==> config.mk <==
export PLATFORM = asap7
export DESIGN_NAME = uart_reg_bridge
export DESIGN_NICKNAME = d
export VERILOG_FILES = /design/src/rtl/uart_reg_bridge.sv
export SDC_FILE = /design/constraint.sdc
export NUM_CORES = 1
export LEC_CHECK = 0
export BUFFER_PORTS_ARGS = -buffer_cell BUFx4_ASAP7_75t_R
export CORE_MARGIN = 1.2
export CORE_UTILIZATION = 57
export CORNER = BC
export DETAILED_ROUTE_END_ITERATION = 10
export HOLD_SLACK_MARGIN = 6.0
export PLACE_DENSITY_LB_ADDON = 0.12
export SLEW_MARGIN = 20
export SYNTH_ARGS = -nofsm -noshare
export SYNTH_HDL_FRONTEND = slang
export SYNTH_SLANG_ARGS = --single-unit
==> constraint.sdc <==
# times in ps, capacitances in fF
create_clock -name clk -period 220 [get_ports clk]
set_input_delay 44 -clock clk [delete_from_list [all_inputs] [get_ports clk]]
set_output_delay 44 -clock clk [all_outputs]
set_load 1 [all_outputs]
==> src/rtl/uart_reg_bridge.sv <==
// uart_reg_bridge: byte-level peek/poke responder behind the uart block.
// 'W' addr data -> bus write + ACK, 'R' addr -> bus read + data, else NAK.
module uart_reg_bridge #(
    parameter int unsigned TIMEOUT_CYCLES = 1_200_000,
    parameter logic [7:0]  ACK_BYTE       = 8'h4B,
    parameter logic [7:0]  NAK_BYTE       = 8'h3F
) (
    input  logic       clk,
    input  logic       reset,
    input  logic [7:0] rx_data,
    input  logic       rx_valid,
    output logic [7:0] tx_data,
    output logic       tx_send,
    input  logic       tx_busy,
    output logic [7:0] bus_addr,
    output logic [7:0] bus_wdata,
    output logic       bus_we,
    output logic       bus_re,
    input  logic [7:0] bus_rdata
);
    localparam int unsigned CW = $clog2(TIMEOUT_CYCLES + 1);
    localparam logic [CW-1:0] CNT_LAST = CW'(TIMEOUT_CYCLES - 1);
    localparam logic [7:0] OP_WR = 8'h57;
    localparam logic [7:0] OP_RD = 8'h52;

    typedef enum logic [2:0] {
        IDLE,
        GET_ADDR,
        GET_DATA,
        BUS_WR,
        BUS_RD,
        RD_CAP,
        TX_START,
        TX_WAIT
    } state_t;

    state_t        state_q, state_d;
    logic          op_wr_q, op_wr_d;
    logic          nak_hold_q, nak_hold_d;
    logic [CW-1:0] cnt_q, cnt_d;
    logic [7:0]    resp_q, resp_d;
    logic [7:0]    addr_q, addr_d;
    logic [7:0]    wdata_q, wdata_d;
    logic          we_q, we_d;
    logic          re_q, re_d;

    always_comb begin
        state_d    = state_q;
        op_wr_d    = op_wr_q;
        nak_hold_d = 1'b0;
        cnt_d      = cnt_q;
        resp_d     = resp_q;
        addr_d     = addr_q;
        wdata_d    = wdata_q;
        we_d       = 1'b0;
        re_d       = 1'b0;
        unique case (state_q)
            IDLE: begin
                cnt_d = '0;
                if (rx_valid) begin
                    if (rx_data == OP_WR || rx_data == OP_RD) begin
                        op_wr_d = (rx_data == OP_WR);
                        state_d = GET_ADDR;
                    end else begin
                        // NAK is loaded this cycle and goes out one later
                        resp_d     = NAK_BYTE;
                        nak_hold_d = 1'b1;
                        state_d    = TX_START;
                    end
                end
            end
            GET_ADDR: begin
                cnt_d = cnt_q + CW'(1);
                if (rx_valid) begin
                    cnt_d  = '0;
                    addr_d = rx_data;
                    if (op_wr_q) begin
                        state_d = GET_DATA;
                    end else begin
                        re_d    = 1'b1;
                        state_d = BUS_RD;
                    end
                end else if (cnt_q == CNT_LAST) begin
                    state_d = IDLE;
                end
            end
            GET_DATA: begin
                cnt_d = cnt_q + CW'(1);
                if (rx_valid) begin
                    cnt_d   = '0;
                    wdata_d = rx_data;
                    we_d    = 1'b1;
                    state_d = BUS_WR;
                end else if (cnt_q == CNT_LAST) begin
                    state_d = IDLE;
                end
            end
            BUS_WR: begin
                resp_d  = ACK_BYTE;
                state_d = TX_START;
            end
            BUS_RD: begin
                state_d = RD_CAP;
            end
            RD_CAP: begin
                resp_d  = bus_rdata;
                state_d = TX_START;
            end
            TX_START: begin
                if (!nak_hold_q && !tx_busy) begin
                    state_d = TX_WAIT;
                end
            end
            TX_WAIT: begin
                // busy must be seen before accepting a new command
                if (tx_busy) begin
                    state_d = IDLE;
                end
            end
            default: begin
                state_d = IDLE;
            end
        endcase
    end

    always_ff @(posedge clk) begin
        if (reset) begin
            state_q    <= IDLE;
            op_wr_q    <= 1'b0;
            nak_hold_q <= 1'b0;
            cnt_q      <= '0;
            resp_q     <= 8'h00;
            addr_q     <= 8'h00;
            wdata_q    <= 8'h00;
            we_q       <= 1'b0;
            re_q       <= 1'b0;
        end else begin
            state_q    <= state_d;
            op_wr_q    <= op_wr_d;
            nak_hold_q <= nak_hold_d;
            cnt_q      <= cnt_d;
            resp_q     <= resp_d;
            addr_q     <= addr_d;
            wdata_q    <= wdata_d;
            we_q       <= we_d;
            re_q       <= re_d;
        end
    end

    assign tx_data   = resp_q;
    assign tx_send   = (state_q == TX_START) && !nak_hold_q && !tx_busy;
    assign bus_addr  = addr_q;
    assign bus_wdata = wdata_q;
    assign bus_we    = we_q;
    assign bus_re    = re_q;

endmodule

==> summary.txt, run 1 <==
Run status
  • Status: finished, final reports clean

Die
  • Core area: 63.00 µm²
  • Rows: 29
  • Die Y: 10.50 µm
  • Die width: 10.50 µm
  • Io pins: 47
  • Die Footprint: 110.3 µm²
  • Initial core utilization: 59.38%

Clock network
  • Post-CTS setup buffers: 0
  • Cts bufs inserted: 5
  • Clock Latency Late Sink: 42 ps
  • Clock sinks: 52
  • CTS resizes: 0
  • Maximum buffer depth of the clock tree: 2
  • Root Driver: BUFx2
  • Clk pin slew, worst setup/hold paths: 31 ps
  • CTS Hold Bufs: 0
  • H-Tree Depth: 2
  • CTS tree: done

Min path
  • HP Start: reset
  • Worst Hold Path EP: tx_data[4]
  • Worst Hold Class: input pin to flop
  • Hold Crit Depth: 2

STA
  • Setup WS post-layout: 5.532 ps
  • Max_slew headroom: 82.41%
  • Final hold viol count: 0
  • TNS Setup: 0 ps
  • Slew Limit Fails: 0
  • Clock Skew: 3.753 ps
  • Final period util: 97.49%
  • Final setup viols: 0
  • F_max: 4.663 GHz
  • Crit path time final: 214.5 ps
  • RSZ-0062 raised after global routing: no
  • Least-Margin Pin Slew: 56.29 ps

Finish
  • Final core occ: 70.28%
  • N_diodes: 0
  • Register area: 15.16 µm²
  • Layout area overhead: 18.36%
  • Design Area, Final: 44.28 µm²
  • Multi-input logic area: 18.85 µm²
  • Share of cells above drive strength 1: 40.29%
  • Nets@finish: 360
  • Number of fillers in the final layout: 336

Setup path
  • Crit path required time: 176 ps
  • Setup CP Type: flop to output port
  • Reg2Reg Launch Point: cnt_q[1]
  • Cell family with most CP delay: flip-flops
  • Critical-path cell list: BUFx3 > AND3x1 > AND2x2 > BUFx4
  • CP bufs+invs: 2
  • Worst R2R Path Depth: 5
  • Number of stages on the worst setup path: 4
  • Max FO, Critical Path: 11
  • Reg2reg setup slack: 12 ps
  • Worst path arrival time: 170 ps
  • Crit start category: flop
  • CP max stage cell: DFFHQNx1
  • Setup crit end kind: output port
  • Crit-path max cell delay: 45 ps
  • Reg2Reg Capture Point: cnt_q[20]

Drt
  • Via count: 2602
  • Detailed Routing Iterations Pass 1: 3
  • Final wirelength: 650 µm
  • Vias/cell: 6.538
  • Post-DRT Antenna Nets: 0
  • Residual DRC: 0
  • Routed wire per std cell: 1.633 µm
  • Initial detailed-routing violation count: 48

Synthesis
  • Seq/Total Area, Yosys: 40.53%
  • Asr flop ratio synth: 0%
  • Register bit count reported by yosys: 52
  • Post-Syn Nets: 311
  • Ys Warns: 1
  • Syn Area/Cell: 0.1286 µm²
  • Synth unique cells: 31
  • Syn Std Cell Area: 37.41 µm²
  • Top_reg_cell synth: DFFHQNx1
  • Cells after Synth: 291

Global routing
  • Vias in the first global route: 2575
  • GRT Total Usage: 7.397%
  • Total gr overflow: 0
  • Pin count of the biggest net entering global routing: 25
  • First-pass GRT wire length: 1092 µm

Power
  • Tot Pwr: 1.227 mW
  • Leak: 28.25 nW
  • VDD IR-drop max: 0.006411 V
  • Pwr Density: 27710 nW/µm²

Placement
  • Place WS: 13.19 ps
  • Port bufs: 46
  • DP Area: 43.68 µm²
  • GPL Wtd Cong: 0.5447
  • Post-DP HPWL: 494.3 µm

Job
  • Max-cap violations: 0
[metrics by stage]
| stage | hold slack [ps] | instances |
|---|---|---|
| floorplan | 37.85 | 291 |
| global placement | 38.82 | 391 |
| detailed placement | 39.34 | 391 |
| CTS | 19.10 | 398 |
| global route | 18.14 | 398 |
| finish | 20.44 | 398 |
[state kept, by name (all words and copies together), names as in the netlist]
| signal | flops |
|---|---|
| cnt_q | 21 |
| nak_hold_q | 1 |
| bus_wdata | 8 |
| tx_data | 8 |
| bus_addr | 8 |
| bus_re | 1 |
| state_q | 3 |
| bus_we | 1 |
| op_wr_q | 1 |
[worst max path at each step]
stage               start        end  slack (ps)
6_report       state_q[0]    tx_send           6
3_3_place_gp     cnt_q[1]  cnt_q[20]          15
3_5_place_dp     cnt_q[1]  cnt_q[20]          13
2_1_floorplan    cnt_q[4]  cnt_q[17]          13
5_1_grt        state_q[0]    tx_send        0.04
4_1_cts        state_q[0]    tx_send           5
[where the power goes]
| group | internal (mW) | switching, mW | total (mW) |
|---|---|---|---|
| sequential | 0.469 | 0.0354 | 0.505 |
| clock | 0.0529 | 0.108 | 0.160 |
| combinational | 0.293 | 0.268 | 0.562 |
| total | 0.816 | 0.411 | 1.23 |
[cells in the final DEF (no fill, tap or decap)]
master / n
AO21x1: 11
XNOR2x1: 1
OR4x2: 2
AO22x1: 1
OR5x2: 1
OR5x1: 4
INVx1: 49
AND3x1: 14
AND2x2: 20
BUFx4f: 2
XOR2x2: 11
NAND2x1: 15
AND2x4: 2
NAND3x1: 1
AND5x1: 3
BUFx3: 13
OR4x1: 8
NOR3x1: 2
OA211x2: 19
OR2x4: 1
OA21x2: 10
NOR2x1: 10
BUFx4: 46
OR3x1: 12
AND4x1: 2
OAI21x1: 8
XNOR2x2: 3
BUFx2: 5
OR2x2: 2
DFFHQNx1: 52
AO32x1: 3
AOI21x1: 1
AOI221x1: 6
[worst reg2reg max path, stage by stage, from the launching register on]
cell      delay (ps)
DFFHQNx1          47
OR4x1             39
OR5x2             50
OR3x1             25
XOR2x2            25
AND2x2            14
[cells by family after synthesis]
family | count (synthesis) | synth area share, %
AOI/OAI and AO/OA | 59 | 18.59
xor gates and xnor gates | 15 | 6.469
buffers and inverters | 66 | 9.080
DFF | 52 | 40.53
and+or+nand+nor | 99 | 25.33
[routing by layer]
metal  track usage, %  up-vias  wire length, µm
M7                  0        -                0
M1                  -     1075                -
M2              15.27     1368              248
M6                  0        0                0
M5              2.956        0               34
M3              15.72      115              332
M4              1.827       44               35
[synthesized netlist by cell type, types with 3 or more instances]
cell,n,area share [%]
OR4x1,8,2.2
AND3x1,14,3.3
DFFHQNx1,52,41
AND5x1,3,0.94
NAND2x1,15,3.5
OR5x1,4,1.2
AOI221x1,6,3.3
OA21x2,10,2.7
INVx1,49,5.7
NOR2x1,10,2.3
XOR2x2,11,4.7
BUFx2,16,3.1
OAI21x1,8,2.5
XNOR2x2,3,1.3
OA211x2,19,5.9
AND2x2,20,4.7
AO32x1,3,0.94
OR3x1,12,2.8
AO21x1,11,2.6
[final cells by class]
class	count	area share (%)
multi-input combinational	173	42.57
sequential	52	34.24
timing repair buffer	59	13.17
inverter	49	4.840
tap	58	3.820
clock buffer	7	1.350
(Power assumes the default switching activity.)
==> run 2: changes to the inputs <==
- CORE_UTILIZATION: 57 -> 55
- MAX_ROUTING_LAYER: not set -> M5
- TNS_END_PERCENT: not set -> 1
==> run 2 against run 1 <==
First-iteration DRC count is 4.2% higher. Non-clock buffer count is 1 lower. Critical path depth stayed put. Combinational power is 1% lower. Global-route usage is 1.7 points higher. Clock skew hardly changed. Cell area is 0.13% lower. Fmax is 0.43% higher. Sequential share of layout area hardly changed. Sequential power hardly changed. Utilization is 1.0 points lower. Register-to-register slack worse by 2 ps. Largest power group unchanged. Highest routed layer unchanged.
==> summary.txt, run 2 (synthesis gave the netlist of run 1 again) <==
Run status
  • Status: finished, final reports clean

Setup path
  • Setup crit end kind: output port
  • Crit-path max cell delay: 45 ps
  • Reg2reg setup slack: 10 ps
  • Max FO, Critical Path: 11
  • Crit path required time: 176 ps
  • Reg2Reg Capture Point: cnt_q[20]
  • Worst R2R Path Depth: 5
  • Reg2Reg Launch Point: cnt_q[0]
  • CP bufs+invs: 2
  • Setup CP Type: flop to output port
  • Worst path arrival time: 170 ps
  • Critical Path Sink: tx_send
  • Number of stages on the worst setup path: 4
  • Worst Setup SP: state_q[0]
  • Crit start category: flop
  • CP max stage cell: DFFHQNx1
  • Critical-path cell list: BUFx3 > AND3x2 > AND2x2 > BUFx4
  • Cell family with most CP delay: flip-flops

Min path
  • Hold Crit Depth: 2
  • Worst Hold Class: input pin to flop

Drt
  • Final wirelength: 635 µm
  • Via count: 2556
  • Residual DRC: 0
  • Vias/cell: 6.422
  • Detailed Routing Iterations Pass 1: 5
  • Routed wire per std cell: 1.595 µm
  • Initial detailed-routing violation count: 50
  • Post-DRT Antenna Nets: 0

Clock network
  • Clock sinks: 52
  • CTS resizes: 0
  • Clock Latency Late Sink: 42 ps
  • Clk pin slew, worst setup/hold paths: 35 ps
  • Post-CTS setup buffers: 0
  • CTS tree: done
  • Cts bufs inserted: 5
  • H-Tree Depth: 2
  • CTS Hold Bufs: 0
  • Maximum buffer depth of the clock tree: 2
  • Root Driver: BUFx2

STA
  • Final hold viol count: 0
  • Clock Skew: 3.771 ps
  • Final period util: 97.07%
  • TNS Setup: 0 ps
  • Crit path time final: 213.6 ps
  • Max_slew headroom: 80.47%
  • RSZ-0062 raised after global routing: no
  • F_max: 4.683 GHz
  • Slew Limit Fails: 0
  • Least-Margin Pin Slew: 62.50 ps
  • Final setup viols: 0

Die
  • Rows: 29
  • Core area: 63.85 µm²
  • Io pins: 47
  • Initial core utilization: 58.60%
  • Die Y: 10.65 µm
  • Die width: 10.65 µm
  • Die Footprint: 113.4 µm²

Finish
  • Most flop-heavy register: cnt_q
  • Design Area, Final: 44.22 µm²
  • Layout area overhead: 18.20%
  • Commonest non-fill, non-tap cell in the layout: DFFHQNx1
  • Commonest non-fill, non-tap cells in the layout: 52 x DFFHQNx1, 49 x INVx1, 46 x BUFx4
  • N_diodes: 0
  • Max FFs per register: 21
  • Share of cells above drive strength 1: 40.59%
  • Fin cells: 398
  • Nets@finish: 359

Job
  • Max-cap violations: 0

Power
  • Pwr Density: 27690 nW/µm²
  • VDD IR-drop max: 0.007024 V
  • Leak: 28.16 nW

Global routing
  • Vias in the first global route: 2441
  • GRT Total Usage: 9.124%
  • Total gr overflow: 0
  • Pin count of the biggest net entering global routing: 25
  • First-pass GRT wire length: 1060 µm

Placement
  • Port bufs: 46
  • GPL Wtd Cong: 0.5568
  • DP Area: 43.59 µm²
  • Post-DP HPWL: 478.1 µm
  • Placed cells: 390
-- run 2: cell types whose count changed in the layout (fill, tap and decap cells not counted) --
| cell | before | now |
|---|---|---|
| BUFx4f | 2 | 0 |
| AND3x1 | 14 | 13 |
| INVx5 | 0 | 1 |
| BUFx2 | 5 | 7 |
| BUFx3 | 13 | 12 |
| AND3x2 | 0 | 1 |
-- run 2: layout make-up --
type | instances | area (µm²)
clock buffer | 7 | 0.5103
clock inverter | 1 | 0.1021
timing repair buffer | 58 | 5.745
sequential | 52 | 15.16
multi-input combinational | 173 | 18.87
fill | 345 | 19.62
inverter | 49 | 2.143
tap | 58 | 1.691
-- run 2: metal layers --
metal	wire [µm]	share of wire (%)	GRT usage (%)
M3	304	48	14.26
M7	0	0	-
M6	0	0	-
M2	241	38	14.75
M4	53	8.3	2.224
M5	36	5.7	2.900
-- run 2: how the worst min path moves through the flow --
stage | from | endpoint | slack [ps]
2_1_floorplan | tx_data[0] | tx_data[0] | 38
3_3_place_gp | tx_data[1] | tx_data[1] | 39
3_5_place_dp | tx_data[1] | tx_data[1] | 39
4_1_cts | reset | tx_data[4] | 18
5_1_grt | reset | tx_data[3] | 17
6_report | reset | tx_data[5] | 18
-- run 2: through the flow --
| stage | power, mW | setup WS, ps | utilization (%) | hold slack, ps |
|---|---|---|---|---|
| 6_report | 1.224 | 6.449 | 69.26 | 18.03 |
| 5_1_grt | 1.263 | 0.4152 | 69.26 | 17.29 |
| 4_1_cts | 1.227 | 4.469 | 69.24 | 17.71 |
| 3_5_place_dp | 1.077 | 10.78 | 68.28 | 39.26 |
| 3_3_place_gp | 1.072 | 12.23 | 68.28 | 38.78 |
| 2_1_floorplan | 0.9381 | 12.58 | - | 37.85 |
-- run 2: power breakdown --
group	switching [mW]	internal, mW
Clock	0.114	0.0470
Combinational	0.265	0.290
Sequential	0.0381	0.469
Total	0.418	0.807
-- run 2: worst register-to-register path, delay by kind of cell, from the launching register on --
kind	cells	stage delay, ps
flops	1	51
xor+xnor	1	24
simple gates	4	128
==> run 3: changes to the inputs <==
- BUFFER_PORTS_ARGS: -buffer_cell BUFx4_ASAP7_75t_R -> not set
- DONT_BUFFER_PORTS: not set -> 1
==> run 3 against run 2 <==
Clock skew up 0.50 ps. Clock power is 5% higher. Cell count decreased by 7.8%. Sequential share of layout area is 3.0 points higher. Register-to-register slack about the same. Global-route usage is 0.14 points lower. Via count decreased by 4.0%.
==> summary.txt, run 3 (synthesis gave the netlist of run 1 again) <==
Clock network
  • Maximum buffer depth of the clock tree: 2
  • CTS Hold Bufs: 8
  • Root Driver: BUFx2
  • Clock sinks: 52
  • CTS tree: done
  • Clock Latency Late Sink: 42 ps
  • CTS resizes: 0
  • Post-CTS setup buffers: 0
  • H-Tree Depth: 2
  • Cts bufs inserted: 5
  • Clk pin slew, worst setup/hold paths: 32 ps

Finish
  • Share of cells above drive strength 1: 34.30%
  • Multi-input logic area: 18.85 µm²
  • Nets@finish: 328
  • Register area: 15.16 µm²
  • Most flop-heavy register: cnt_q
  • N_diodes: 0
  • Number of fillers in the final layout: 355
  • Commonest non-fill, non-tap cell in the layout: DFFHQNx1
  • Commonest non-fill, non-tap cells in the layout: 52 x DFFHQNx1, 49 x INVx1, 20 x AND2x2, 20 x BUFx2, 19 x OA211x2
  • Layout area overhead: 8.691%
  • Max FFs per register: 21

Die
  • Core area: 63.85 µm²
  • Initial core utilization: 58.60%
  • Die width: 10.65 µm
  • Rows: 29
  • Io pins: 47
  • Die Footprint: 113.4 µm²
  • Die Y: 10.65 µm

Setup path
  • Number of stages on the worst setup path: 5
  • Critical Path Sink: cnt_q[20]
  • Crit path required time: 254 ps
  • Reg2Reg Capture Point: cnt_q[20]
  • Critical-path cell list: OR4x1 > OR5x2 > OR3x1 > XOR2x2 > AND2x2
  • Crit start category: flop
  • Setup CP Type: flop to flop
  • CP max stage cell: OR5x2
  • Max FO, Critical Path: 6
  • CP bufs+invs: 0
  • Reg2Reg Launch Point: cnt_q[2]
  • Worst Setup SP: cnt_q[2]
  • Reg2reg setup slack: 12 ps
  • Worst path arrival time: 242 ps
  • Cell family with most CP delay: simple AND/OR/NAND/NOR gates
  • Setup crit end kind: flop
  • Crit-path max cell delay: 50 ps
  • Worst R2R Path Depth: 5

Placement
  • Post-DP HPWL: 456.8 µm
  • GPL Wtd Cong: 0.5942
  • Port bufs: 0

STA
  • RSZ-0062 raised after global routing: no
  • Least-Margin Pin Slew: 59.71 ps
  • Final hold viol count: 0
  • Final setup viols: 0
  • F_max: 4.797 GHz
  • Slew Limit Fails: 0
  • Final hold slack: 8.809 ps
  • Clock Skew: 4.266 ps
  • Max_slew headroom: 81.34%
  • Final period util: 94.76%
  • TNS Setup: 0 ps
  • Crit path time final: 208.5 ps

Min path
  • Worst Hold Class: input pin to flop

Job
  • Max-cap violations: 0

Drt
  • Vias/cell: 6.684
  • Detailed Routing Iterations Pass 1: 4
  • Routed wire per std cell: 1.733 µm
  • Initial detailed-routing violation count: 43
  • Via count: 2453
  • Post-DRT Antenna Nets: 0
  • Residual DRC: 0
  • Final wirelength: 636 µm

Global routing
  • Pin count of the biggest net entering global routing: 25
  • First-pass GRT wire length: 1021 µm
  • Vias in the first global route: 2266
  • Total gr overflow: 0
  • GRT Total Usage: 8.988%

Power
  • VDD IR-drop max: 0.006572 V
  • Leak: 24.86 nW
  • Pwr Density: 28340 nW/µm²

Run status
  • Status: finished, final reports clean
[run 3: cell types whose count changed in the layout (fill, tap and decap cells not counted), sizes merged]
cell	before	now
BUF	65	34
[run 3: layout make-up]
cell class | count | area share [%]
tap | 58 | 4.159
inverter | 49 | 5.271
clock buffer | 7 | 1.470
timing repair buffer | 27 | 5.271
clock inverter | 1 | 0.1793
multi-input combinational | 173 | 46.36
sequential | 52 | 37.29
[run 3: report_power, final]
part	internal, mW	switching, mW	total, mW
clock network	0.0556	0.113	0.169
logic	0.227	0.249	0.475
registers	0.469	0.0386	0.508
total	0.752	0.401	1.15
[run 3: per-stage QoR]
| step | instances | cell area, µm² | utilization, % | setup WS (ps) | power [mW] |
|---|---|---|---|---|---|
| 3_3_place_gp | 344 | 38.90 | 60.93 | 13.97 | 0.9866 |
| 4_1_cts | 360 | 40.15 | 62.89 | 11.17 | 1.154 |
| 3_5_place_dp | 344 | 38.90 | 60.93 | 11.95 | 0.9882 |
| 5_1_grt | 367 | 40.66 | 63.69 | 7.159 | 1.190 |
| 6_report | 367 | 40.66 | 63.69 | 11.52 | 1.152 |
| 2_1_floorplan | 291 | 37.41 | - | 12.58 | 0.9381 |
[run 3: how the worst min path moves through the flow]
stage / from / endpoint / slack [ps] / depth (start not counted)
final: rx_data[1] / bus_wdata[1] / 9 / 1
after global routing: rx_data[1] / bus_wdata[1] / 6 / 1
after detailed placement: tx_data[0] / tx_data[0] / 39 / 1
after CTS: rx_data[7] / bus_addr[7] / 7 / 1
after global placement: tx_data[1] / tx_data[1] / 39 / 1
after floorplan: tx_data[0] / tx_data[0] / 38 / 1
[run 3: per-layer routing]
metal	part of all wire (%)	vias up	global-route usage (%)	wire length, µm
M7	0	-	-	0
M6	0	0	-	0
M5	5.3	0	2.639	34
M4	9.1	37	2.547	58
M3	48	123	13.71	307
M2	37	1281	14.81	235
M1	-	1012	-	-
